The PDK used here is IHP SG13G2 with a modified .lib file: the timing, capacitance and power values were changed, while the .lef, .gds and wire RC files are unchanged. All results below are for the modified .lib, and differ from what the original PDK gives.

`config.mk`:
```
export PLATFORM = ihp-sg13g2
export DESIGN_NAME = uart_tx_sched
export DESIGN_NICKNAME = d
export VERILOG_FILES = /design/src/rtl/uart_tx_sched_pkg.sv /design/src/rtl/uart_tx_sched_arb.sv /design/src/rtl/uart_tx_sched.sv
export SDC_FILE = /design/constraint.sdc
export NUM_CORES = 1
export LEC_CHECK = 0
export BUFFER_PORTS_ARGS = -buffer_cell sg13g2_buf_2
export CAP_MARGIN = 15
export CORE_MARGIN = 25
export CORE_UTILIZATION = 50
export CTS_CLUSTER_DIAMETER = 120
export DETAILED_ROUTE_END_ITERATION = 7
export LIB_FILES = /design/modified/sg13g2_stdcell_typ_1p20V_25C.lib
export PLACE_DENSITY = 0.77
export SLEW_MARGIN = 10
export SYNTH_ARGS = -nofsm -noshare
export SYNTH_HDL_FRONTEND = slang
export SYNTH_HIERARCHICAL = 1
export SYNTH_SLANG_ARGS = --single-unit
```
`constraint.sdc`:
```
create_clock -name clk -period 1.3 [get_ports clk]
set_input_delay 0.065 -clock clk [delete_from_list [all_inputs] [get_ports clk]]
set_output_delay 0.065 -clock clk [all_outputs]
set_load 0.005 [all_outputs]
```
`src/rtl/uart_tx_sched_pkg.sv`:
```
// ----------------------------------------------------------------------------
// uart_tx_sched_pkg
// Shared types and helpers for the UART TX scheduler.
//   sched_state_t : scheduler FSM state encoding (IDLE=0 .. GAP=4)
//   idx_w()       : bits needed to index n items (minimum 1)
// ----------------------------------------------------------------------------
package uart_tx_sched_pkg;

    typedef enum logic [2:0] {
        ST_IDLE      = 3'd0,
        ST_ISSUE     = 3'd1,
        ST_WAIT_BUSY = 3'd2,
        ST_WAIT_DONE = 3'd3,
        ST_GAP       = 3'd4
    } sched_state_t;

    function automatic int unsigned idx_w(input int unsigned n);
        return (n > 1) ? $clog2(n) : 1;
    endfunction

endpackage

```
`src/rtl/uart_tx_sched_arb.sv`:
```
// ----------------------------------------------------------------------------
// rr_arbiter_comb
// Combinational round-robin winner select: rotate the request vector so that
// position ptr becomes bit 0, pick the lowest set bit, rotate the index back.
// Ports:
//   req    [N-1:0]  request vector
//   ptr    [IW-1:0] highest-priority position (must be < N)
//   onehot [N-1:0]  one-hot winner (all zero when no request)
//   idx    [IW-1:0] winner index
// ----------------------------------------------------------------------------
module rr_arbiter_comb
    import uart_tx_sched_pkg::*;
#(
    parameter int unsigned N  = 4,
    parameter int unsigned IW = idx_w(N)
) (
    input  logic [N-1:0]  req,
    input  logic [IW-1:0] ptr,
    output logic [N-1:0]  onehot,
    output logic [IW-1:0] idx
);

    localparam logic [IW:0] NW = (IW+1)'(N);

    logic [2*N-1:0] w_dbl;
    logic [N-1:0]   w_rot;
    logic [IW-1:0]  w_off;
    logic [IW:0]    w_sum;
    logic           w_hit;

    always_comb begin
        // Doubling the vector turns the rotation into a plain slice, which
        // keeps the wrap correct for non-power-of-two N.
        w_dbl  = {req, req};
        w_rot  = w_dbl[ptr +: N];
        w_off  = '0;
        w_hit  = 1'b0;
        for (int unsigned i = 0; i < N; i++) begin
            if (!w_hit && w_rot[i]) begin
                w_hit = 1'b1;
                w_off = IW'(i);
            end
        end
        w_sum = {1'b0, w_off} + {1'b0, ptr};
        if (w_sum >= NW) begin
            w_sum = w_sum - NW;
        end
        idx    = w_sum[IW-1:0];
        onehot = '0;
        if (w_hit) begin
            onehot[idx] = 1'b1;
        end
    end

endmodule

```
`src/rtl/uart_tx_sched.sv`:
```
// ----------------------------------------------------------------------------
// uart_tx_sched
// Round-robin scheduler sharing one UART transmitter among NUM_REQ producers.
// Grants one requester per frame, latches its byte/parity, pulses
// tx_data_valid, follows tx_busy to frame end, then idles GAP_CYCLES clocks.
//
// Optional feature (macro UART_TX_SCHED_TIMEOUT_EN): if tx_busy does not rise
// within TIMEOUT_CYCLES clocks of the issue, set sticky tx_err and return to
// IDLE. Without the macro tx_err is tied low.
//
// Ports:
//   clk, rst_n      clock (rising) / synchronous active-low reset
//   req_valid       per-requester byte pending
//   req_data        packed bytes, requester i at [i*DATA_W +: DATA_W]
//   req_par_en      per-requester parity enable
//   req_ack         one-hot one-cycle accept pulse
//   tx_busy         transmitter busy
//   tx_p_data       latched byte to transmitter
//   tx_data_valid   one-cycle issue pulse
//   tx_par_en       latched parity enable
//   grant_id        index of current/last grant
//   active          high from ISSUE until GAP ends
//   tx_err          sticky busy-rise timeout flag
// ----------------------------------------------------------------------------
module uart_tx_sched
    import uart_tx_sched_pkg::*;
#(
    parameter int unsigned NUM_REQ        = 4,
    parameter int unsigned DATA_W         = 8,
    parameter int unsigned GAP_CYCLES     = 2,
    parameter int unsigned TIMEOUT_CYCLES = 16
) (
    input  logic                       clk,
    input  logic                       rst_n,
    input  logic [NUM_REQ-1:0]         req_valid,
    input  logic [NUM_REQ*DATA_W-1:0]  req_data,
    input  logic [NUM_REQ-1:0]         req_par_en,
    output logic [NUM_REQ-1:0]         req_ack,
    input  logic                       tx_busy,
    output logic [DATA_W-1:0]          tx_p_data,
    output logic                       tx_data_valid,
    output logic                       tx_par_en,
    output logic [$clog2(NUM_REQ)-1:0] grant_id,
    output logic                       active,
    output logic                       tx_err
);

    localparam int unsigned IW       = idx_w(NUM_REQ);
    localparam int unsigned GW       = idx_w(GAP_CYCLES);
    localparam logic [GW-1:0] GAP_LOAD = GW'((GAP_CYCLES > 0) ? GAP_CYCLES - 1 : 0);

    sched_state_t         r_state;
    logic [IW-1:0]        r_rr_ptr;
    logic [IW-1:0]        r_grant;
    logic [GW-1:0]        r_gap_cnt;
    logic [DATA_W-1:0]    r_data;
    logic                 r_par;
    logic                 r_dv;
    logic [NUM_REQ-1:0]   r_ack;
    logic                 r_active;

    logic [NUM_REQ-1:0]   w_onehot;
    logic [IW-1:0]        w_idx;

`ifdef UART_TX_SCHED_TIMEOUT_EN
    localparam int unsigned TW = idx_w(TIMEOUT_CYCLES);
    localparam logic [TW-1:0] TO_LAST = TW'(TIMEOUT_CYCLES - 1);
    logic [TW-1:0]        r_to_cnt;
    logic                 r_err;
`endif

    rr_arbiter_comb #(
        .N  (NUM_REQ),
        .IW (IW)
    ) u_arb (
        .req    (req_valid),
        .ptr    (r_rr_ptr),
        .onehot (w_onehot),
        .idx    (w_idx)
    );

    always_ff @(posedge clk) begin
        if (!rst_n) begin
            r_state   <= ST_IDLE;
            r_rr_ptr  <= '0;
            r_grant   <= '0;
            r_gap_cnt <= '0;
            r_data    <= '0;
            r_par     <= 1'b0;
            r_dv      <= 1'b0;
            r_ack     <= '0;
            r_active  <= 1'b0;
`ifdef UART_TX_SCHED_TIMEOUT_EN
            r_to_cnt  <= '0;
            r_err     <= 1'b0;
`endif
        end else begin
            r_dv  <= 1'b0;
            r_ack <= '0;
            case (r_state)
                ST_IDLE: begin
                    if (|req_valid) begin
                        r_data   <= req_data[w_idx*DATA_W +: DATA_W];
                        r_par    <= req_par_en[w_idx];
                        r_grant  <= w_idx;
                        // Pulses are registered here so they are high
                        // during the ISSUE cycle itself.
                        r_dv     <= 1'b1;
                        r_ack    <= w_onehot;
                        r_active <= 1'b1;
                        r_state  <= ST_ISSUE;
`ifdef UART_TX_SCHED_TIMEOUT_EN
                        r_to_cnt <= '0;
`endif
                    end
                end
                ST_ISSUE: begin
                    r_rr_ptr <= (r_grant == IW'(NUM_REQ - 1)) ? '0 : r_grant + 1'b1;
                    r_state  <= ST_WAIT_BUSY;
`ifdef UART_TX_SCHED_TIMEOUT_EN
                    r_to_cnt <= r_to_cnt + 1'b1;
`endif
                end
                ST_WAIT_BUSY: begin
                    if (tx_busy) begin
                        r_state <= ST_WAIT_DONE;
                    end
`ifdef UART_TX_SCHED_TIMEOUT_EN
                    // Counter started at ISSUE, so the flag lands exactly
                    // TIMEOUT_CYCLES clocks after the issue cycle.
                    else if (r_to_cnt == TO_LAST) begin
                        r_err    <= 1'b1;
                        r_active <= 1'b0;
                        r_state  <= ST_IDLE;
                    end else begin
                        r_to_cnt <= r_to_cnt + 1'b1;
                    end
`endif
                end
                ST_WAIT_DONE: begin
                    if (!tx_busy) begin
                        if (GAP_CYCLES == 0) begin
                            r_active <= 1'b0;
                            r_state  <= ST_IDLE;
                        end else begin
                            r_gap_cnt <= GAP_LOAD;
                            r_state   <= ST_GAP;
                        end
                    end
                end
                ST_GAP: begin
                    if (r_gap_cnt == '0) begin
                        r_active <= 1'b0;
                        r_state  <= ST_IDLE;
                    end else begin
                        r_gap_cnt <= r_gap_cnt - 1'b1;
                    end
                end
                default: begin
                    r_state <= ST_IDLE;
                end
            endcase
        end
    end

    assign req_ack       = r_ack;
    assign tx_p_data     = r_data;
    assign tx_data_valid = r_dv;
    assign tx_par_en     = r_par;
    assign grant_id      = r_grant;
    assign active        = r_active;
`ifdef UART_TX_SCHED_TIMEOUT_EN
    assign tx_err        = r_err;
`else
    assign tx_err        = 1'b0;
`endif

endmodule

```
`ihp-sg13g2_excerpts/config.mk`:
```
# Excerpt of ihp-sg13g2/config.mk
# A value set with ?= is a default, which the design's own settings replace.
export DONT_USE_CELLS += \
sg13g2_lgcp_1 \
sg13g2_sighold \
sg13g2_slgcp_1 \
sg13g2_dfrbp_2
export IO_PLACER_V ?= Metal2
export IO_PLACER_H ?= Metal3
export CORE_MARGIN ?= 17.5
export PLACE_DENSITY ?= 0.65
export MIN_ROUTING_LAYER    ?= Metal2
export MAX_ROUTING_LAYER    ?= Metal5
```
`ihp-sg13g2_excerpts/tech.lef`:
```
# Excerpt of ihp-sg13g2/lef/sg13g2_tech.lef
LAYER Metal1
  TYPE ROUTING ;
  DIRECTION HORIZONTAL ;
  PITCH 0.42 ;
  WIDTH 0.16 ;
END Metal1
LAYER Metal2
  TYPE ROUTING ;
  DIRECTION VERTICAL ;
  PITCH 0.48 ;
  WIDTH 0.20 ;
END Metal2
LAYER Metal3
  TYPE ROUTING ;
  DIRECTION HORIZONTAL ;
  PITCH 0.42 ;
  WIDTH 0.20 ;
END Metal3
LAYER Metal4
  TYPE ROUTING ;
  DIRECTION VERTICAL ;
  PITCH 0.48 ;
  WIDTH 0.20 ;
END Metal4
LAYER Metal5
  TYPE ROUTING ;
  DIRECTION HORIZONTAL ;
  PITCH 0.42 ;
  WIDTH 0.20 ;
END Metal5
# Excerpt of ihp-sg13g2/lef/sg13g2_stdcell.lef
SITE CoreSite
  CLASS CORE ;
  SIZE 0.48 BY 3.78 ;
END CoreSite
```
`ihp-sg13g2_excerpts/setRC.tcl`:
```
# Excerpt of ihp-sg13g2/setRC.tcl
# kohm/um and pF/um, for estimates until the routed wires are extracted.
set_layer_rc -layer Metal2 -resistance 2.53519E-03 -capacitance 1.69121E-04
set_layer_rc -layer Metal3 -resistance 1.54329E-03 -capacitance 1.82832E-04
set_layer_rc -layer Metal4 -resistance 6.31424E-04 -capacitance 1.66454E-04
set_layer_rc -layer Metal5 -resistance 6.84051E-04 -capacitance 8.57431E-05
set_wire_rc -signal -resistance 2.07259E-03 -capacitance 1.73072E-04
set_wire_rc -clock -resistance 2.48603E-03 -capacitance 1.44812E-04
```
`ihp-sg13g2_excerpts/modified/cells.lib`:
```
/* modified .lib: these are not the original PDK's values */
/* Excerpt of the modified library that the flow read. It holds, for a selection of cell families,
   the type with the most instances after synthesis of the first run. Some cells of the worst setup
   path after synthesis of the first run are included. Some of that path's arcs have their delay
   table, with only the index points near the path's slews and loads. Where several tables fit an
   arc's edges, the slowest sets its delay; tables that set no delay on this path are left out. The
   other tables are samples, cut to their first index points. Other cells, attributes and tables are
   omitted. */
/* /design/modified/sg13g2_stdcell_typ_1p20V_25C.lib (modified) */
library (sg13g2_stdcell_typ_1p20V_25C) {
  delay_model : table_lookup;
  capacitive_load_unit (1,pf);
  leakage_power_unit : "1pW";
  time_unit : "1ns";
  voltage_unit : "1V";
  nom_voltage : 1.2;
  power_lut_template (POWER_7x7ds1) {
    variable_1 : input_transition_time;
    variable_2 : total_output_net_capacitance;
  }
  lu_table_template (TIMING_DELAY_7x7ds1) {
    variable_1 : input_net_transition;
    variable_2 : total_output_net_capacitance;
  }
  power_lut_template (passive_POWER_7x1ds1) {
    variable_1 : input_transition_time;
  }
  cell (sg13g2_a21oi_1) {
    area : 9.072;
    cell_leakage_power : 208.348;
    pin (Y) {
      direction : "output";
      function : "!((A1*A2)+B1)";
    }
    pin (A1) {
      direction : "input";
      capacitance : 0.00283308;
      rise_capacitance : 0.00280676;
      fall_capacitance : 0.0028594;
    }
    pin (A2) {
      direction : "input";
      capacitance : 0.00286652;
      rise_capacitance : 0.00291007;
      fall_capacitance : 0.00282297;
    }
    pin (B1) {
      direction : "input";
      capacitance : 0.00270559;
      rise_capacitance : 0.00277187;
      fall_capacitance : 0.00263932;
    }
  }
  cell (sg13g2_a221oi_1) {
    area : 14.5152;
    pin (Y) {
      direction : "output";
      function : "!((A1*A2)+(B1*B2)+C1)";
      timing () {
        related_pin : "A2";
        timing_sense : negative_unate;
        timing_type : combinational;
        when : "(A1 * B1 * !B2 * !C1)";
        cell_rise (TIMING_DELAY_7x7ds1) {
          index_1 ("0.0186, 0.0966, 0.174");
          index_2 ("0.001, 0.0234");
          values ( \
            "0.0984554, 0.264172", \
            "0.123577, 0.290336", \
            "0.140643, 0.309774" \
          );
        }
      }
    }
    pin (A1) {
      direction : "input";
      capacitance : 0.00278856;
      rise_capacitance : 0.00276477;
      fall_capacitance : 0.00281234;
    }
    pin (A2) {
      direction : "input";
      capacitance : 0.00282232;
      rise_capacitance : 0.00286771;
      fall_capacitance : 0.00277694;
    }
    pin (B1) {
      direction : "input";
      capacitance : 0.00274906;
      rise_capacitance : 0.00274124;
      fall_capacitance : 0.00275688;
    }
    pin (B2) {
      direction : "input";
      capacitance : 0.00283935;
      rise_capacitance : 0.00290013;
      fall_capacitance : 0.00277858;
    }
    pin (C1) {
      direction : "input";
      capacitance : 0.00268455;
      rise_capacitance : 0.00275737;
      fall_capacitance : 0.00261172;
    }
  }
  cell (sg13g2_and2_1) {
    area : 9.072;
    cell_leakage_power : 217.424;
    pin (X) {
      direction : "output";
      function : "(A*B)";
      timing () {
        related_pin : "A";
        timing_sense : positive_unate;
        timing_type : combinational;
        cell_rise (TIMING_DELAY_7x7ds1) {
          index_1 ("0.0186, 0.0966, 0.174");
          index_2 ("0.001, 0.0234");
          values ( \
            "0.0563529, 0.11482", \
            "0.0837141, 0.143008", \
            "0.101669, 0.161666" \
          );
        }
      }
    }
    pin (A) {
      direction : "input";
      capacitance : 0.00170352;
      rise_capacitance : 0.00170473;
      fall_capacitance : 0.0017023;
    }
    pin (B) {
      direction : "input";
      capacitance : 0.0016992;
      rise_capacitance : 0.00173496;
      fall_capacitance : 0.00166344;
    }
  }
  cell (sg13g2_buf_8) {
    area : 23.5872;
    cell_leakage_power : 1129.08;
    pin (X) {
      direction : "output";
      function : "A";
      timing () {
        related_pin : "A";
        timing_sense : positive_unate;
        timing_type : combinational;
        cell_rise (TIMING_DELAY_7x7ds1) {
          index_1 ("0.0966, 0.174");
          index_2 ("0.001, 0.1872, 0.312");
          values ( \
            "0.0627646, 0.112356, 0.141647", \
            "0.0792449, 0.130152, 0.15938" \
          );
        }
      }
    }
    pin (A) {
      direction : "input";
      capacitance : 0.00779486;
      rise_capacitance : 0.00792505;
      fall_capacitance : 0.00766468;
    }
  }
  cell (sg13g2_dfrbpq_1) {
    area : 48.9888;
    cell_leakage_power : 694.302;
    pin (Q) {
      direction : "output";
      function : "IQ";
      timing () {
        related_pin : "CLK";
        timing_sense : non_unate;
        timing_type : rising_edge;
        cell_rise (TIMING_DELAY_7x7ds1) {
          index_1 ("0.0186, 0.0966");
          index_2 ("0.0234, 0.039, 0.0648");
          values ( \
            "0.172814, 0.2066, 0.262659", \
            "0.202568, 0.236445, 0.292224" \
          );
        }
      }
    }
    pin (CLK) {
      direction : "input";
      capacitance : 0.0026035;
      rise_capacitance : 0.00279119;
      fall_capacitance : 0.00238453;
      internal_power () {
        rise_power (passive_POWER_7x1ds1) {
          index_1 ("0.0186, 0.0966, 0.174");
          values ( \
            "0.00563387, 0.00543685, 0.00545032" \
          );
        }
      }
    }
    pin (D) {
      direction : "input";
      capacitance : 0.00133444;
      rise_capacitance : 0.00132496;
      fall_capacitance : 0.00134394;
    }
    pin (RESET_B) {
      direction : "input";
      capacitance : 0.00478146;
      rise_capacitance : 0.00479079;
      fall_capacitance : 0.00477368;
    }
    ff (IQ,IQN) {
      clear : "RESET_B'";
      clocked_on : "CLK";
      next_state : "D";
    }
  }
  cell (sg13g2_inv_1) {
    area : 5.4432;
    cell_leakage_power : 81.2741;
    pin (Y) {
      direction : "output";
      function : "!(A)";
      timing () {
        related_pin : "A";
        timing_sense : negative_unate;
        timing_type : combinational;
        cell_rise (TIMING_DELAY_7x7ds1) {
          index_1 ("0.0186, 0.0966");
          index_2 ("0.001, 0.0234");
          values ( \
            "0.0195365, 0.0806521", \
            "0.0378417, 0.12101" \
          );
        }
      }
    }
    pin (A) {
      direction : "input";
      capacitance : 0.00252336;
      rise_capacitance : 0.0025689;
      fall_capacitance : 0.00247782;
    }
  }
  cell (sg13g2_mux4_1) {
    area : 38.1024;
    cell_leakage_power : 827.656;
    pin (X) {
      direction : "output";
      function : "(A0*(!S0*!S1))+(A1*(S0*!S1))+(A2*(!S0*S1))+(A3*(S0*S1))";
      timing () {
        related_pin : "S0";
        timing_sense : negative_unate;
        timing_type : combinational;
        when : "(A2 * !A3 * S1)";
        cell_fall (TIMING_DELAY_7x7ds1) {
          index_1 ("0.0186, 0.0966, 0.174");
          index_2 ("0.001, 0.0234, 0.039");
          values ( \
            "0.140281, 0.198561, 0.227524", \
            "0.168788, 0.226966, 0.256007", \
            "0.186973, 0.245088, 0.273813" \
          );
        }
      }
      internal_power () {
        related_pin : "S1";
        rise_power (POWER_7x7ds1) {
          index_1 ("0.0186, 0.0966");
          index_2 ("0.001, 0.0234, 0.039");
          values ( \
            "0.00364387, 0.00379048, 0.00381287", \
            "0.00378764, 0.00396521, 0.00397687" \
          );
        }
      }
    }
    pin (A0) {
      direction : "input";
      capacitance : 0.00258763;
      rise_capacitance : 0.00262807;
      fall_capacitance : 0.0025472;
    }
    pin (A1) {
      direction : "input";
      capacitance : 0.00256656;
      rise_capacitance : 0.00260451;
      fall_capacitance : 0.00252861;
    }
    pin (A2) {
      direction : "input";
      capacitance : 0.00258638;
      rise_capacitance : 0.0026252;
      fall_capacitance : 0.00254755;
    }
    pin (A3) {
      direction : "input";
      capacitance : 0.00264381;
      rise_capacitance : 0.00268155;
      fall_capacitance : 0.00260606;
    }
    pin (S0) {
      direction : "input";
      capacitance : 0.00767137;
      rise_capacitance : 0.00914251;
      fall_capacitance : 0.00620022;
    }
    pin (S1) {
      direction : "input";
      capacitance : 0.00466679;
      rise_capacitance : 0.00471817;
      fall_capacitance : 0.0046154;
    }
  }
  cell (sg13g2_nand2_1) {
    area : 7.2576;
    pin (Y) {
      direction : "output";
      function : "!(A*B)";
      timing () {
        related_pin : "B";
        timing_sense : negative_unate;
        timing_type : combinational;
        cell_fall (TIMING_DELAY_7x7ds1) {
          index_1 ("0.0186, 0.0966");
          index_2 ("0.001, 0.0234");
          values ( \
            "0.0280487, 0.10254", \
            "0.0477555, 0.132048" \
          );
        }
      }
    }
    pin (A) {
      direction : "input";
      capacitance : 0.00222217;
      rise_capacitance : 0.00225428;
      fall_capacitance : 0.00219005;
    }
    pin (B) {
      direction : "input";
      capacitance : 0.00229315;
      rise_capacitance : 0.00238394;
      fall_capacitance : 0.00220235;
    }
  }
  cell (sg13g2_nand3_1) {
    area : 9.072;
    cell_leakage_power : 78.4663;
    pin (Y) {
      direction : "output";
      function : "!(A*B*C)";
    }
    pin (A) {
      direction : "input";
      capacitance : 0.00221742;
      rise_capacitance : 0.00224512;
      fall_capacitance : 0.00218973;
    }
    pin (B) {
      direction : "input";
      capacitance : 0.00231731;
      rise_capacitance : 0.00239848;
      fall_capacitance : 0.00223613;
    }
    pin (C) {
      direction : "input";
      capacitance : 0.00229396;
      rise_capacitance : 0.00238719;
      fall_capacitance : 0.00220073;
    }
  }
  cell (sg13g2_nor2_1) {
    area : 7.2576;
    cell_leakage_power : 69.6557;
    pin (Y) {
      direction : "output";
      function : "!(A+B)";
      timing () {
        related_pin : "A";
        timing_sense : negative_unate;
        timing_type : combinational;
        cell_rise (TIMING_DELAY_7x7ds1) {
          index_1 ("0.0186, 0.0966, 0.174");
          index_2 ("0.001, 0.0234, 0.039");
          values ( \
            "0.0264272, 0.108938, 0.165498", \
            "0.0413347, 0.128545, 0.185296", \
            "0.0494348, 0.145653, 0.203128" \
          );
        }
      }
    }
    pin (A) {
      direction : "input";
      capacitance : 0.00240214;
      rise_capacitance : 0.00237962;
      fall_capacitance : 0.00242465;
    }
    pin (B) {
      direction : "input";
      capacitance : 0.00230606;
      rise_capacitance : 0.00236429;
      fall_capacitance : 0.00224782;
    }
  }
  cell (sg13g2_o21ai_1) {
    area : 9.072;
    cell_leakage_power : 122.841;
    pin (Y) {
      direction : "output";
      function : "!((A1+A2)*B1)";
      timing () {
        related_pin : "A2";
        timing_sense : negative_unate;
        timing_type : combinational;
        cell_rise (TIMING_DELAY_7x7ds1) {
          index_1 ("0.0186, 0.0966");
          index_2 ("0.001, 0.0234, 0.039");
          values ( \
            "0.039769, 0.147128, 0.22014", \
            "0.0597702, 0.171355, 0.244607" \
          );
        }
      }
      internal_power () {
        related_pin : "B1";
        rise_power (POWER_7x7ds1) {
          index_1 ("0.0186, 0.0966, 0.174");
          index_2 ("0.001, 0.0234");
          values ( \
            "0.00122556, 0.00159721", \
            "0.00111457, 0.0014264", \
            "0.00122187, 0.00132172" \
          );
        }
      }
    }
    pin (A1) {
      direction : "input";
      capacitance : 0.00259609;
      rise_capacitance : 0.00266742;
      fall_capacitance : 0.00252477;
    }
    pin (A2) {
      direction : "input";
      capacitance : 0.00257226;
      rise_capacitance : 0.00271621;
      fall_capacitance : 0.00242832;
    }
    pin (B1) {
      direction : "input";
      capacitance : 0.00247142;
      rise_capacitance : 0.00254071;
      fall_capacitance : 0.00240212;
    }
  }
  cell (sg13g2_or4_2) {
    area : 16.3296;
    cell_leakage_power : 164.982;
    pin (X) {
      direction : "output";
      function : "(A+B+C+D)";
      timing () {
        related_pin : "A";
        timing_sense : positive_unate;
        timing_type : combinational;
        cell_rise (TIMING_DELAY_7x7ds1) {
          index_1 ("0.0186, 0.0966");
          index_2 ("0.001, 0.0468, 0.078");
          values ( \
            "0.0528461, 0.104269, 0.134431", \
            "0.0837073, 0.1353, 0.165437" \
          );
        }
      }
    }
    pin (A) {
      direction : "input";
      capacitance : 0.00169483;
      rise_capacitance : 0.00170188;
      fall_capacitance : 0.00168777;
    }
    pin (B) {
      direction : "input";
      capacitance : 0.00164679;
      rise_capacitance : 0.00166798;
      fall_capacitance : 0.00162559;
    }
    pin (C) {
      direction : "input";
      capacitance : 0.00162591;
      rise_capacitance : 0.00165807;
      fall_capacitance : 0.00159375;
    }
    pin (D) {
      direction : "input";
      capacitance : 0.00156952;
      rise_capacitance : 0.00163891;
      fall_capacitance : 0.00150014;
    }
  }
  cell (sg13g2_tiehi) {
    area : 7.2576;
    cell_leakage_power : 47.6142;
    pin (L_HI) {
      direction : "output";
      function : "1";
    }
  }
  cell (sg13g2_xnor2_1) {
    area : 14.5152;
    cell_leakage_power : 311.627;
    pin (Y) {
      direction : "output";
      function : "!(A^B)";
      timing () {
        related_pin : "A";
        timing_sense : non_unate;
        timing_type : combinational;
        cell_rise (TIMING_DELAY_7x7ds1) {
          index_1 ("0.0186, 0.0966");
          index_2 ("0.001, 0.0234, 0.039");
          values ( \
            "0.0342695, 0.117441, 0.174099", \
            "0.0516208, 0.137707, 0.194594" \
          );
        }
      }
    }
    pin (A) {
      direction : "input";
      capacitance : 0.0047223;
      rise_capacitance : 0.00475018;
      fall_capacitance : 0.00469442;
    }
    pin (B) {
      direction : "input";
      capacitance : 0.00427418;
      rise_capacitance : 0.00429207;
      fall_capacitance : 0.00425629;
    }
  }
}
```
The following results are with the modified .lib, not the original.
=== Word level (Yosys, flattened, before mapping) ===
Cells that the tools add are included.

* Flip-flop bits (word level): 23
* Input port bits: 43
* Output and inout port bits: 18

* Add/subtract/negate cells: 4
* $lt $le $gt $ge: 3
* Eq/ne operators: 9
* Shifts and indexed selects: 2
* Muxes and demuxes: 25
* Reduce and logical (&&, ||, !) cells: 17

{| class="wikitable"
|+ Operators with widths
! cell !! number
|-
| $shiftx A32 B6 Y8 || 1
|-
| $pmux W3 S5 || 1
|-
| $mux W1 || 12
|-
| $mux W3 || 4
|-
| $mux W2 || 4
|-
| $ne A2 B2 Y1 const B || 4
|-
| $reduce_and A4 Y1 || 2
|-
| $shiftx A8 B3 Y4 || 1
|-
| $eq A3 B2 Y1 const B || 2
|-
| $reduce_and A2 Y1 || 3
|-
| $logic_and A1 B1 Y1 || 4
|-
| $pmux W1 S2 || 2
|-
| $reduce_bool A2 Y1 || 2
|-
| $reduce_or A4 Y1 || 1
|-
| $add A2 B2 Y3 || 1
|-
| $eq A3 B1 Y1 const B || 1
|-
| $eq A3 B3 Y1 const B || 1
|-
| $ge A3 B3 Y1 const B || 1
|-
| $logic_not A1 Y1 || 3
|-
| $logic_not A3 Y1 || 1
|-
| $lt A2 B3 Y1 const B || 1
|-
| $reduce_and A3 Y1 || 1
|-
| $add A2 B1 Y2 const B || 1
|-
| $bmux W1 S2 || 1
|-
| other kinds (5) || 5
|}

=== Depth between registers and ports, before layout ===
Gate-level depths: netlist of the first run.

* Depth after elaboration: 18
* Gate-level depth with buffers: 9

=== By module ===
The synthesis of the first run kept the hierarchy.

{| class="wikitable"
|+ Modules (own cells, without submodules)
! module !! times used !! cells an instance !! area an instance (um^2) !! sequential area each (um^2)
|-
| uart_tx_sched || 1 || 111 || 2209.9 || 1126.7
|-
| rr_arbiter_comb || 1 || 36 || 335.6 || 0.0
|}

=== Least setup slack after synthesis of the first run ===
No wires, ideal clock.

* Path type: register to register
* Start: register r_rr_ptr[1]
* End: register r_data[6] (netlist: tx_p_data[6])
* Library setup time: 0.092 ns
* Arrival: 0.767 ns
* Data required time: 1.208 ns
* Slack: 0.442 ns
* Stages on the path, launching flop included: 9
* Buffers on the path: 1
* Period minus slack after synthesis: 0.858 ns
* Cell sequence: dfrbpq_1 > inv_4 > o21ai_1 > nand2_1 > a221oi_1 > buf_8 > mux4_1 > inv_1 > o21ai_1

* Longest elaborated chain between the ends: 15

{| class="wikitable"
|+ RTL lines
! item !! line !! source
|-
| start, declared || uart_tx_sched.sv:53 || <nowiki>logic [IW-1:0] r_rr_ptr;</nowiki>
|-
| start signal, assigned || uart_tx_sched.sv:118 || <nowiki>r_rr_ptr <= (r_grant == IW'(NUM_REQ - 1)) ? '0 : r_grant + 1'b1;</nowiki>
|-
| $shiftx A8 B3 Y4 || uart_tx_sched_arb.sv:35 || <nowiki>w_rot = w_dbl[ptr +: N];</nowiki>
|-
| $mux W1 || uart_tx_sched_arb.sv:39 || <nowiki>if (!w_hit && w_rot[i]) begin</nowiki>
|-
| $logic_not A1 Y1 || uart_tx_sched_arb.sv:39 ||
|-
| $logic_and A1 B1 Y1 || uart_tx_sched_arb.sv:39 ||
|-
| $mux W1 || uart_tx_sched_arb.sv:39 ||
|-
| $logic_not A1 Y1 || uart_tx_sched_arb.sv:39 ||
|-
| $logic_and A1 B1 Y1 || uart_tx_sched_arb.sv:39 ||
|-
| $mux W1 || uart_tx_sched_arb.sv:39 ||
|-
| $logic_not A1 Y1 || uart_tx_sched_arb.sv:39 ||
|-
| $logic_and A1 B1 Y1 || uart_tx_sched_arb.sv:39 ||
|-
| $mux W2 || uart_tx_sched_arb.sv:39 ||
|-
| $add A2 B2 Y3 * || uart_tx_sched_arb.sv:44 || <nowiki>w_sum = {1'b0, w_off} + {1'b0, ptr};</nowiki>
|-
| $ge A3 B3 Y1 or $sub A2 B1 Y2 (tied branches) || uart_tx_sched_arb.sv:45, uart_tx_sched_arb.sv:46 ||
|-
| $mux W2 * || uart_tx_sched_arb.sv:45 || <nowiki>if (w_sum >= NW) begin</nowiki>
|-
| net w_idx[0] || uart_tx_sched.sv:63 || <nowiki>logic [IW-1:0] w_idx;</nowiki>
|-
| $shiftx A32 B6 Y8 * || uart_tx_sched.sv:103 || <nowiki>r_data <= req_data[w_idx*DATA_W +: DATA_W];</nowiki>
|-
| end signal, assigned || uart_tx_sched.sv:103 ||
|-
| end, declared || uart_tx_sched.sv:56 || <nowiki>logic [DATA_W-1:0] r_data;</nowiki>
|}

Mark *: on every way through the listed nets, which the timed path passes. The rest lies on a longest branch.
A chain may end at the register's enable or synchronous reset.

=== Final worst setup path of the first run ===
* Start: register r_rr_ptr[0]
* End: register r_data[6] (netlist: tx_p_data[6])

The elaborated chain is that of the path after synthesis.

=== The excerpt's cells in the synthesized netlist of the first run ===
{| class="wikitable"
|+ Cells by type
! cell !! number !! area (um^2)
|-
| dfrbpq_1 || 23 || 1126.7
|-
| o21ai_1 || 18 || 163.3
|-
| a21oi_1 || 14 || 127.0
|-
| inv_1 || 14 || 76.2
|-
| nand3_1 || 11 || 99.8
|-
| nor2_1 || 10 || 72.6
|-
| mux4_1 || 9 || 342.9
|-
| and2_1 || 8 || 72.6
|-
| nand2_1 || 7 || 50.8
|-
| buf_8 || 4 || 94.3
|-
| or4_2 || 1 || 16.3
|-
| a221oi_1 || 1 || 14.5
|-
| xnor2_1 || 1 || 14.5
|-
| tiehi || 1 || 7.3
|-
| types not in the excerpt (12) || 25 || 266.7
|-
| all cells || 147 || 2545.6
|}

=== Slew, load and delay along the worst setup path after synthesis of the first run ===
No wires, ideal clock.

* Path type: register to register
* Launch clock arrival: 0.0000 ns

{| class="wikitable"
|+ Arc by arc
! cell !! pins !! edge in and out !! input slew (ns) !! fanout !! load capacitance (pF) !! cell delay (ns) !! arrival at the output (ns)
|-
| dfrbpq_1 || CLK -> Q || rise -> rise || 0.0000 || 9 || 0.0308 || 0.1816 || 0.1816
|-
| inv_4 || A -> Y || rise -> fall || 0.1034 || 4 || 0.0101 || 0.0393 || 0.2209
|-
| o21ai_1 || A2 -> Y || fall -> rise || 0.0265 || 1 || 0.0024 || 0.0484 || 0.2693
|-
| nand2_1 || B -> Y || rise -> fall || 0.0420 || 1 || 0.0028 || 0.0401 || 0.3094
|-
| a221oi_1 || A2 -> Y || fall -> rise || 0.0262 || 1 || 0.0079 || 0.1522 || 0.4616
|-
| buf_8 || A -> X || rise -> rise || 0.1388 || 10 || 0.0845 || 0.0943 || 0.5559
|-
| mux4_1 || S0 -> X || rise -> fall || 0.0393 || 1 || 0.0025 || 0.1517 || 0.7076
|-
| inv_1 || A -> Y || fall -> rise || 0.0266 || 1 || 0.0027 || 0.0261 || 0.7338
|-
| o21ai_1 || A1 -> Y || rise -> fall || 0.0198 || 1 || 0.0013 || 0.0328 || 0.7666
|}

* Arrival: 0.7666 ns
* Data required time: 1.2082 ns
* Slack: 0.4417 ns

The following results are with the modified .lib, not the original.
==> impl_metrics.tcl, run 1 <==
set metrics [dict create \
    status "complete, no violations" \
    drt_iter0_drc 151 \
    ant_nets 0 \
    wirelength_um 6050 \
    htreeDepth 2 \
    clock.fmax_mhz 932 \
    path_clk_slew_ns 0.03 \
    syn-instance-count 147 \
    metal2_length_um 4020 \
    fin_cells 235 \
    ir_drop_v 0.00625 \
    chipHeight_um 121 \
    n_fill_cell 236 \
    max_stage_delay_ns 0.19 \
    diodes 0 \
    metal3_length_um 1890 \
    cts_root_buf "buf_4" \
    vias 1289 \
    cp-end-kind "register" \
    cts_made_buffers 5 \
    final_util_pct 67.9 \
    cts_resized 0 \
    startpoint_type "register" \
    grt_max_degree 9 \
    slowest_stage "dfrbpq_1" \
    place_hpwl_um 5200 \
    overflow 0 \
    final_common_cell "buf_2" \
    ctsLongestPathBuffers 2 \
    antenna_found_initial 0 \
    yosysSeqAreaShare_pct 44.3 \
    io_buffers 59 \
    synthFlopType "dfrbpq_1" \
    hold_class "in2reg" \
    die_w_um 121 \
    io_pins 61 \
    cts_tree "done" \
    fp.coreArea_sq_um 4800 \
    syn_to_final_growth_pct 28.1 \
    drv_fanout 0 \
    report.final.setup_viol 0 \
    synth_cell_types 26 \
    grt_pass1_wl_um 9110 \
    nWellTaps 0 \
    worst_pin_slew_ns 0.156 \
    final.setup.tns_ns 0 \
    post_dp_cell_area_sq_um 3180 \
    grtUsageTotal_pct 5.82 \
    p_leak_nw 123 \
    hold_violations 0 \
    grt_setup_unrepaired "false" \
    die_area_sq_um 14700 \
    finalCritPeriodShare_pct 82.6 \
    dp.cells 229 \
    period_needed_ns 1.07 \
    cts_hold_buf 0 \
    max-slew-margin-rel_pct 93.8 \
    drv_cap 0 \
    grt_pass1_vias 1288 \
    crit_required_ns 1.33 \
    syn_area_sq_um 2550 \
    ys_ff_latch 23 \
    cp.arrival_ns 1.11 \
    crit_type "reg2reg" \
    worstSkewPairLatency_ns 0.12 \
    clock_sinks 23 \
    drive_gt1_share_pct 31.5 \
    yosysWarnings 4 \
    start_util_pct 53.0 \
    final_nets 279 \
    path_max_fanout 7 \
    final_cell_mix "buf_2, dfrbpq_1, tiehi, o21ai_1, inv_1" \
    crit_chain "inv_4 -> o21ai_1 -> nand2_1 -> a221oi_1 -> buf_1 -> buf_2 -> mux4_1 -> inv_1 -> o21ai_1" \
    drv_slew 0 \
    metal4WireLength_um 143 \
    drc 0 \
    routed_via_density 5.49 \
    design_area_sq_um 3260 \
    drt_first_pass_iters 4 \
    cp_common_cell "o21ai_1" \
    synth.avg_cell_area_sq_um 17.3 \
    cts_setup_buffers 0 \
    power_density_nw_per_um2 366 \
    wl_per_cell_um 25.7 \
    rows 18 \
    gp_congestion 0.521 \
    skew_ns 0.00380 \
]
==> critical path: cells and delay by family (launching register included) <==
kind / cells / cell delay [ns]
compound gates: 3 / 0.22
mux: 1 / 0.17
simple gates: 1 / 0.04
buf+inv: 4 / 0.36
flops: 1 / 0.19
==> cell usage after synthesis, types with 3 or more instances <==
cell type | count | area [sq um]
buf_8 | 4 | 94.3
nand3_1 | 11 | 99.8
nand2b_1 | 3 | 27.2
and2_1 | 8 | 72.6
nor2_1 | 10 | 72.6
inv_1 | 14 | 76.2
nand2_1 | 7 | 50.8
mux4_1 | 9 | 343
a21oi_1 | 14 | 127
dfrbpq_1 | 23 | 1130
nor2b_1 | 4 | 36.3
inv_4 | 4 | 43.5
o21ai_1 | 18 | 163
nor3_1 | 3 | 27.2
==> where the power goes <==
group | internal [mW] | total [mW] | switching, mW
sequential | 0.548 | 0.584 | 0.0355
clock | 0.122 | 0.270 | 0.148
combinational | 0.154 | 0.339 | 0.186
==> per-stage QoR <==
step / setup WS [ns] / hold WS (ns) / power [mW]
6_report: 0.227 / 0.0756 / 1.19
3_3_place_gp: 0.285 / 0.198 / 0.906
3_5_place_dp: 0.232 / 0.199 / 0.928
2_1_floorplan: 0.442 / 0.171 / 0.803
4_1_cts: 0.227 / 0.0703 / 1.21
5_1_grt: 0.144 / 0.0808 / 1.28
==> registers in the layout (all words and copies together) (netlist names) <==
name           count
tx_p_data          8
r_gap_cnt          1
grant_id           2
tx_par_en          1
r_state            3
tx_data_valid      1
active             1
req_ack            4
r_rr_ptr           2
==> cell families (layout without fill, tap and decap cells) <==
group	count (synthesis)	after routing	share of synthesized area (%)
xor+xnor	1	1	0.570
buf+inv	25	91	9.34
simple gates	51	51	18.4
mux	9	9	13.5
other cells	2	24	0.570
compound gates	36	36	13.4
flops	23	23	44.3
==> routing by layer <==
metal   GRT usage, %  vias to the layer above  part of all wire, %
Metal5             0                        -                    0
Metal4             0                        0                  2.4
Metal3          6.96                       36                   31
Metal2          17.7                      566                   66
Metal1             -                      687                    -
==> area by class of cell <==
type                            instances  area [sq um]  area share [%]
Clock inverter                          1          5.44           0.167
Clock buffer                            5          72.6            2.23
Tie cell                               24           174            5.34
Multi-Input combinational cell         97          1170            35.8
Inverter                               18           120            3.67
Timing Repair Buffer                   67           595            18.3
Sequential cell                        23          1130            34.6
==> path summary, 6_finish.rpt <==
path / from / endpoint / slack [ns] / cells past startpoint
worst min-delay path: rst_n / r_gap_cnt / 0.08 / 2
worst max register to register: r_rr_ptr[0] / tx_p_data[6] / 0.23 / 9
worst max-delay path: r_rr_ptr[0] / tx_p_data[6] / 0.23 / 9
worst min register to register: tx_p_data[7] / tx_p_data[7] / 0.21 / 2
No activity file was read; power rests on OpenSTA's default activity.
==> inputs of run 2 (changes only) <==
Clock period 1.3 ns to 1.1 ns, I/O delays scaled along.
The following results are with the modified .lib, not the original.
==> run 2 against run 1 <==
- utilization up 0.34 points
- largest power group unchanged
- critical endpoint unchanged
- cell count unchanged
- sequential power rose by 18%
- first-iteration DRC count decreased by 34%
- critical path type unchanged
- largest cell class unchanged
- power rose by 19%
==> impl_metrics.tcl, run 2 (synthesis results as in run 1) <==
set metrics [dict create \
    status "complete, no violations" \
    path_max_fanout 8 \
    metal3_usage_pct 6.76 \
    report.final.setup_viol 0 \
    grt_use_metal2_pct 18.1 \
    crit_chain "inv_4 -> o21ai_1 -> nand2_1 -> a221oi_1 -> buf_8 -> mux4_1 -> inv_1 -> o21ai_1" \
    crit_buf_inv 3 \
    drv_fanout 0 \
    diodes 0 \
    htreeDepth 2 \
    fin_total_pwr_mw 1.42 \
    metal3_length_um 1910 \
    cp-end-kind "register" \
    ant_nets 0 \
    die_area_sq_um 14700 \
    start_util_pct 53.0 \
    path_clk_slew_ns 0.03 \
    final_cell_mix "buf_2, dfrbpq_1, tiehi, o21ai_1, inv_1" \
    multiInputGateArea_sq_um 1170 \
    wl_per_cell_um 26.4 \
    p_leak_nw 120 \
    n_fill_cell 235 \
    hold_depth 2 \
    max_stage_delay_ns 0.23 \
    cellInternalPower_mw 0.980 \
    gp_congestion 0.518 \
    p_sw_share_pct 31.1 \
    ir_drop_v 0.00437 \
    cts_hold_buf 0 \
    final.setup.tns_ns 0 \
    final_nets 279 \
    grt_setup_unrepaired "false" \
    grtUsageTotal_pct 5.87 \
    fin_cells 235 \
    worstSkewPairLatency_ns 0.12 \
    seqPwrFrac_pct 48.4 \
    vias 1293 \
    cts_root_buf "buf_4" \
    crit_required_ns 1.13 \
    design_area_sq_um 3280 \
    fp.coreArea_sq_um 4800 \
    clock_sinks 23 \
    cp_common_cell "o21ai_1" \
    drt_iter0_drc 99 \
    overflow 0 \
    regArea_sq_um 1130 \
    dp.cells 229 \
    r2r_start "r_rr_ptr[0]" \
    routed_via_density 5.50 \
    grt_pass1_wl_um 9120 \
    cts_made_buffers 5 \
    skew_ns 0.00302 \
    power_density_nw_per_um2 434 \
    syn_to_final_growth_pct 28.7 \
    drv_slew 0 \
    clkPwrFrac_pct 22.6 \
    pwr-share-comb_pct 29.0 \
    place_hpwl_um 5330 \
    hold_violations 0 \
    largest_register_ffs 8 \
    slowest_stage "a221oi_1" \
    finalCritPeriodShare_pct 94.6 \
    die_w_um 121 \
    ctsLongestPathBuffers 2 \
    antenna_found_initial 0 \
    rr_worst_depth 8 \
    chipHeight_um 121 \
    metal2_length_um 4050 \
    clock.fmax_mhz 961 \
    crit_type "reg2reg" \
    worst_pin_slew_ns 0.240 \
    startpoint_type "register" \
    drv_cap 0 \
    drc 0 \
    hold_class "in2reg" \
    drive_gt1_share_pct 31.9 \
    period_needed_ns 1.04 \
    nWellTaps 0 \
    grt_pass1_vias 1269 \
    wirelength_um 6210 \
    metal4_usage_pct 0 \
    drt_first_pass_iters 4 \
    p_sw_mw 0.443 \
    cts_tree "done" \
    cp.arrival_ns 1.07 \
    critPathTopFamily "compound AO/OA/AOI/OAI gates" \
    grt.busiest_layer "Metal2" \
    metal4WireLength_um 239 \
    io_buffers 59 \
    post_dp_cell_area_sq_um 3200 \
    rows 18 \
    io_pins 61 \
    final_common_cell "buf_2" \
    cp-startpoint "r_rr_ptr[0]" \
    cp.depth 8 \
    worstHoldStart "rst_n" \
    max-slew-margin-rel_pct 90.4 \
    grt_max_degree 9 \
]
[run 2: cell count changes in the layout (fill, tap and decap cells not counted)]
cell,before,now
buf_1,7,6
buf_8,0,1
[run 2: final cells by class]
type	count	share of cell area [%]
multi-input combinational	97	35.6
sequential	23	34.4
timing repair buffer	67	18.7
tie	24	5.32
inverter	18	3.65
clock buffer	5	2.21
clock inverter	1	0.166
[run 2: worst paths after layout]
kind                  endpoint  slack [ns]
setup / recovery  tx_p_data[6]        0.06
hold / removal       r_gap_cnt        0.07
setup reg to reg  tx_p_data[6]        0.06
hold reg to reg   tx_p_data[2]        0.21
[run 2: what timing repair did]
| item | 4_1_cts | 5_1_grt |
|---|---|---|
| gates resized for setup | 0 | 0 |
| setup buffers | 0 | 0 |
| setup endpoints to repair | 0 | 3 |
[run 2: power by group through the flow]
| stage | registers (mW) | clock network, mW | logic, mW |
|---|---|---|---|
| 4_1_cts | 0.689 | 0.330 | 0.414 |
| 3_5_place_dp | 0.694 | 0 | 0.413 |
| 6_report | 0.689 | 0.321 | 0.413 |
| 3_3_place_gp | 0.690 | 0 | 0.393 |
| 2_1_floorplan | 0.691 | 0 | 0.258 |
| 5_1_grt | 0.699 | 0.362 | 0.464 |
[run 2: routing by layer]
metal / vias to the layer above / part of all wire [%]
Metal4: 0 / 3.9
Metal2: 571 / 65
Metal3: 37 / 31
Metal1: 685 / -
Metal5: - / 0
[run 2: through the flow]
stage               utilization (%)  setup slack [ns]  hold slack (ns)
CTS                            68.3            0.0647           0.0606
finish                         68.3            0.0598           0.0663
global placement               66.6             0.148            0.191
global route                   68.3           0.00118           0.0633
floorplan                         -             0.242            0.161
detailed placement             66.6            0.0776            0.190
[run 2: worst reg2reg max path, stage delays in order (launching register included)]
cell and delay [ns]:
dfrbpq_1 0.20, inv_4 0.05, o21ai_1 0.08, nand2_1 0.05, a221oi_1 0.23, buf_8 0.11
mux4_1 0.16, inv_1 0.03, o21ai_1 0.04
==> inputs of run 3 (changes only) <==
Settings changed: ABC_AREA set to 1, PLACE_DENSITY 0.77 to 0.75.
The following results are with the modified .lib, not the original.
==> run 3 against run 2 <==
- die area rose by 10%
- final area rose by 15%
- worst hold slack improved by 0.0051 ns
- power rose by 29%
- sequential cell count did not move
- fmax rose by 5.6%
- largest cell class unchanged
- largest power group is now combinational logic
==> impl_metrics.tcl, run 3 <==
set metrics [dict create \
    status "complete, no violations" \
    drc 0 \
    chipHeight_um 127 \
    metal4WireLength_um 34 \
    crit_chain "inv_8 -> nor3_1 -> nor2_1 -> nor2_2 -> nor2_1 -> nor2_2 -> xnor2_1 -> inv_2 -> buf_1 -> o21ai_1 -> a21oi_1 -> nor3_2 -> nor2_1" \
    io_pins 61 \
    vias 1591 \
    cp-startpoint "r_rr_ptr[1]" \
    crit_type "reg2reg" \
    ys_ff_latch 23 \
    r2r_start "r_rr_ptr[1]" \
    die_area_sq_um 16200 \
    htreeDepth 2 \
    top_layer "Metal4" \
    die_w_um 127 \
    yosys.cell_count.top_type "nor2_1" \
    cts_made_buffers 5 \
    wl_per_cell_um 20.3 \
    worstSkewPairLatency_ns 0.12 \
    place_hpwl_um 5600 \
    netlist_top_cells_count "nor2_1, o21ai_1, dfrbpq_1, nor3_1, inv_1" \
    path_clk_slew_ns 0.03 \
    drt_first_pass_iters 4 \
    p_leak_nw 138 \
    yosys.area_share.simple_pct 39.3 \
    drive_gt1_share_pct 33.3 \
    max_stage_delay_ns 0.20 \
    diodes 0 \
    yosysWarnings 4 \
    metal3_length_um 3030 \
    cp-end-kind "register" \
    cts_tree "done" \
    final.setup.tns_ns 0 \
    cp_common_cell "nor2_1" \
    grt_setup_unrepaired "false" \
    hold_depth 3 \
    wirelength_um 6530 \
    synth.avg_cell_area_sq_um 13.1 \
    clock_sinks 23 \
    overflow 0 \
    timing.final.ws_setup_ns 0.115 \
    drv_slew 0 \
    rr_worst_depth 13 \
    synthMuxAreaShare_pct 0 \
    path_max_fanout 8 \
    drv_cap 0 \
    yosys.area_share.xor_xnor_pct 1.94 \
    worst_pin_slew_ns 0.129 \
    drt_iter0_drc 38 \
    clock.fmax_mhz 1020 \
    syn_to_final_growth_pct 26.0 \
    period_needed_ns 0.985 \
    crit_required_ns 1.14 \
    ctsLongestPathBuffers 2 \
    synth_top_area_share_pct 37.7 \
    syn-instance-count 228 \
    routed_via_density 4.96 \
    nWellTaps 0 \
    skew_ns 0.00390 \
    pre_cts_ws_ns 0.0486 \
    fp.coreArea_sq_um 5810 \
    final_nets 365 \
    worstHoldStart "rst_n" \
    metal2_length_um 3470 \
    synthFlopType "dfrbpq_1" \
    synth-compound-area-share_pct 10.9 \
    start_util_pct 51.5 \
    power_density_nw_per_um2 487 \
    multiInputGateArea_sq_um 1560 \
    report.final.setup_viol 0 \
    grt_pass1_wl_um 10200 \
    grtUsageTotal_pct 5.73 \
    slowest_stage "dfrbpq_2" \
    rows 20 \
    antenna_found_initial 0 \
    final_cell_mix "buf_2, nor2_1, o21ai_1, nor3_1, tiehi" \
    drv_fanout 0 \
    gp_congestion 0.547 \
    max-slew-margin-rel_pct 94.9 \
    yosysSeqAreaShare_pct 37.7 \
    regArea_sq_um 1130 \
    grt_max_degree 9 \
    yosys.area.top_type "dfrbpq_1" \
    cts_root_buf "buf_4" \
    hold_violations 0 \
    synthTopCellsByArea "dfrbpq_1, nor2_1, o21ai_1, nor3_1, nor2_2" \
    io_buffers 59 \
    largest_register_ffs 8 \
    grt_pass1_vias 1699 \
    synth_cell_types 23 \
    synth_comb_area_leader "simple AND/OR/NAND/NOR gates" \
    n_fill_cell 336 \
    startpoint_type "register" \
    ant_nets 0 \
    r2r_slack_ns 0.12 \
    ir_drop_v 0.00367 \
    finalCritPeriodShare_pct 89.5 \
    cts_hold_buf 0 \
    hold_class "in2reg" \
    min_to "active" \
    final_common_cell "buf_2" \
    r2r-end "tx_p_data[2]" \
    syn_area_sq_um 2990 \
    cp.arrival_ns 1.02 \
]
-- run 3: cell count changes in the layout (fill, tap and decap cells not counted), sizes merged, moves of 8 or more --
cell   previous run  this run
nor2             11        70
nor3              3        33
mux4              9         0
nand3            11         2
and2              8         0
buf              72        80
nor2b             4        12
-- run 3: cell families after synthesis --
| group | Yosys count |
|---|---|
| buffers and inverters | 35 |
| flip-flops | 23 |
| AO/OA/AOI/OAI | 36 |
| XOR/XNOR | 4 |
| other | 2 |
| AND/OR/NAND/NOR | 128 |
-- run 3: metrics by stage --
step | cells | hold WS, ns | area [sq um] | power [mW] | utilization (%)
after floorplan | 250 | 0.139 | 3150 | 1.25 | -
after global placement | 315 | 0.192 | 3680 | 1.50 | 63.4
after detailed placement | 315 | 0.195 | 3680 | 1.52 | 63.4
after CTS | 321 | 0.0661 | 3760 | 1.85 | 64.8
after global routing | 321 | 0.0648 | 3760 | 2.02 | 64.8
final | 321 | 0.0715 | 3760 | 1.83 | 64.8
-- run 3: what timing repair did --
action / 4_1_cts / 5_1_grt
setup buffers: 0 / 0
setup endpoints to repair: 0 / 8
endpoints found under the hold margin: 0 / 0
gates resized for setup: 0 / 3
-- run 3: routing by layer --
metal / vias to the layer above / GRT usage (%)
Metal1: 913 / -
Metal2: 670 / 14.3
Metal3: 8 / 9.24
Metal4: 0 / 0
Metal5: - / 0
-- run 3: worst max path at each step --
stage | to | slack (ns)
2_1_floorplan | tx_p_data[2] | 0.20
3_3_place_gp | tx_p_data[2] | 0.07
3_5_place_dp | tx_p_data[2] | 0.05
4_1_cts | tx_p_data[2] | 0.04
5_1_grt | tx_p_data[4] | 0.02
6_report | tx_p_data[2] | 0.12
-- run 3: power by group --
part	internal, mW	switching (mW)
Combinational	0.285	0.500
Clock	0.144	0.168
Sequential	0.677	0.0584
-- run 3: final cells by class --
type / count / area share, %
inverter: 25 / 4.48
clock buffer: 5 / 1.93
sequential: 23 / 30.0
clock inverter: 1 / 0.145
timing repair buffer: 75 / 17.3
multi-input combinational: 168 / 41.4
tie: 24 / 4.63
-- run 3: worst max-delay path: cells and delay by family, from the launching register on --
family / cells / cell delay (ns)
simple gates: 7 / 0.26
buf+inv: 3 / 0.23
flops: 1 / 0.20
compound gates: 2 / 0.11
xor+xnor: 1 / 0.10
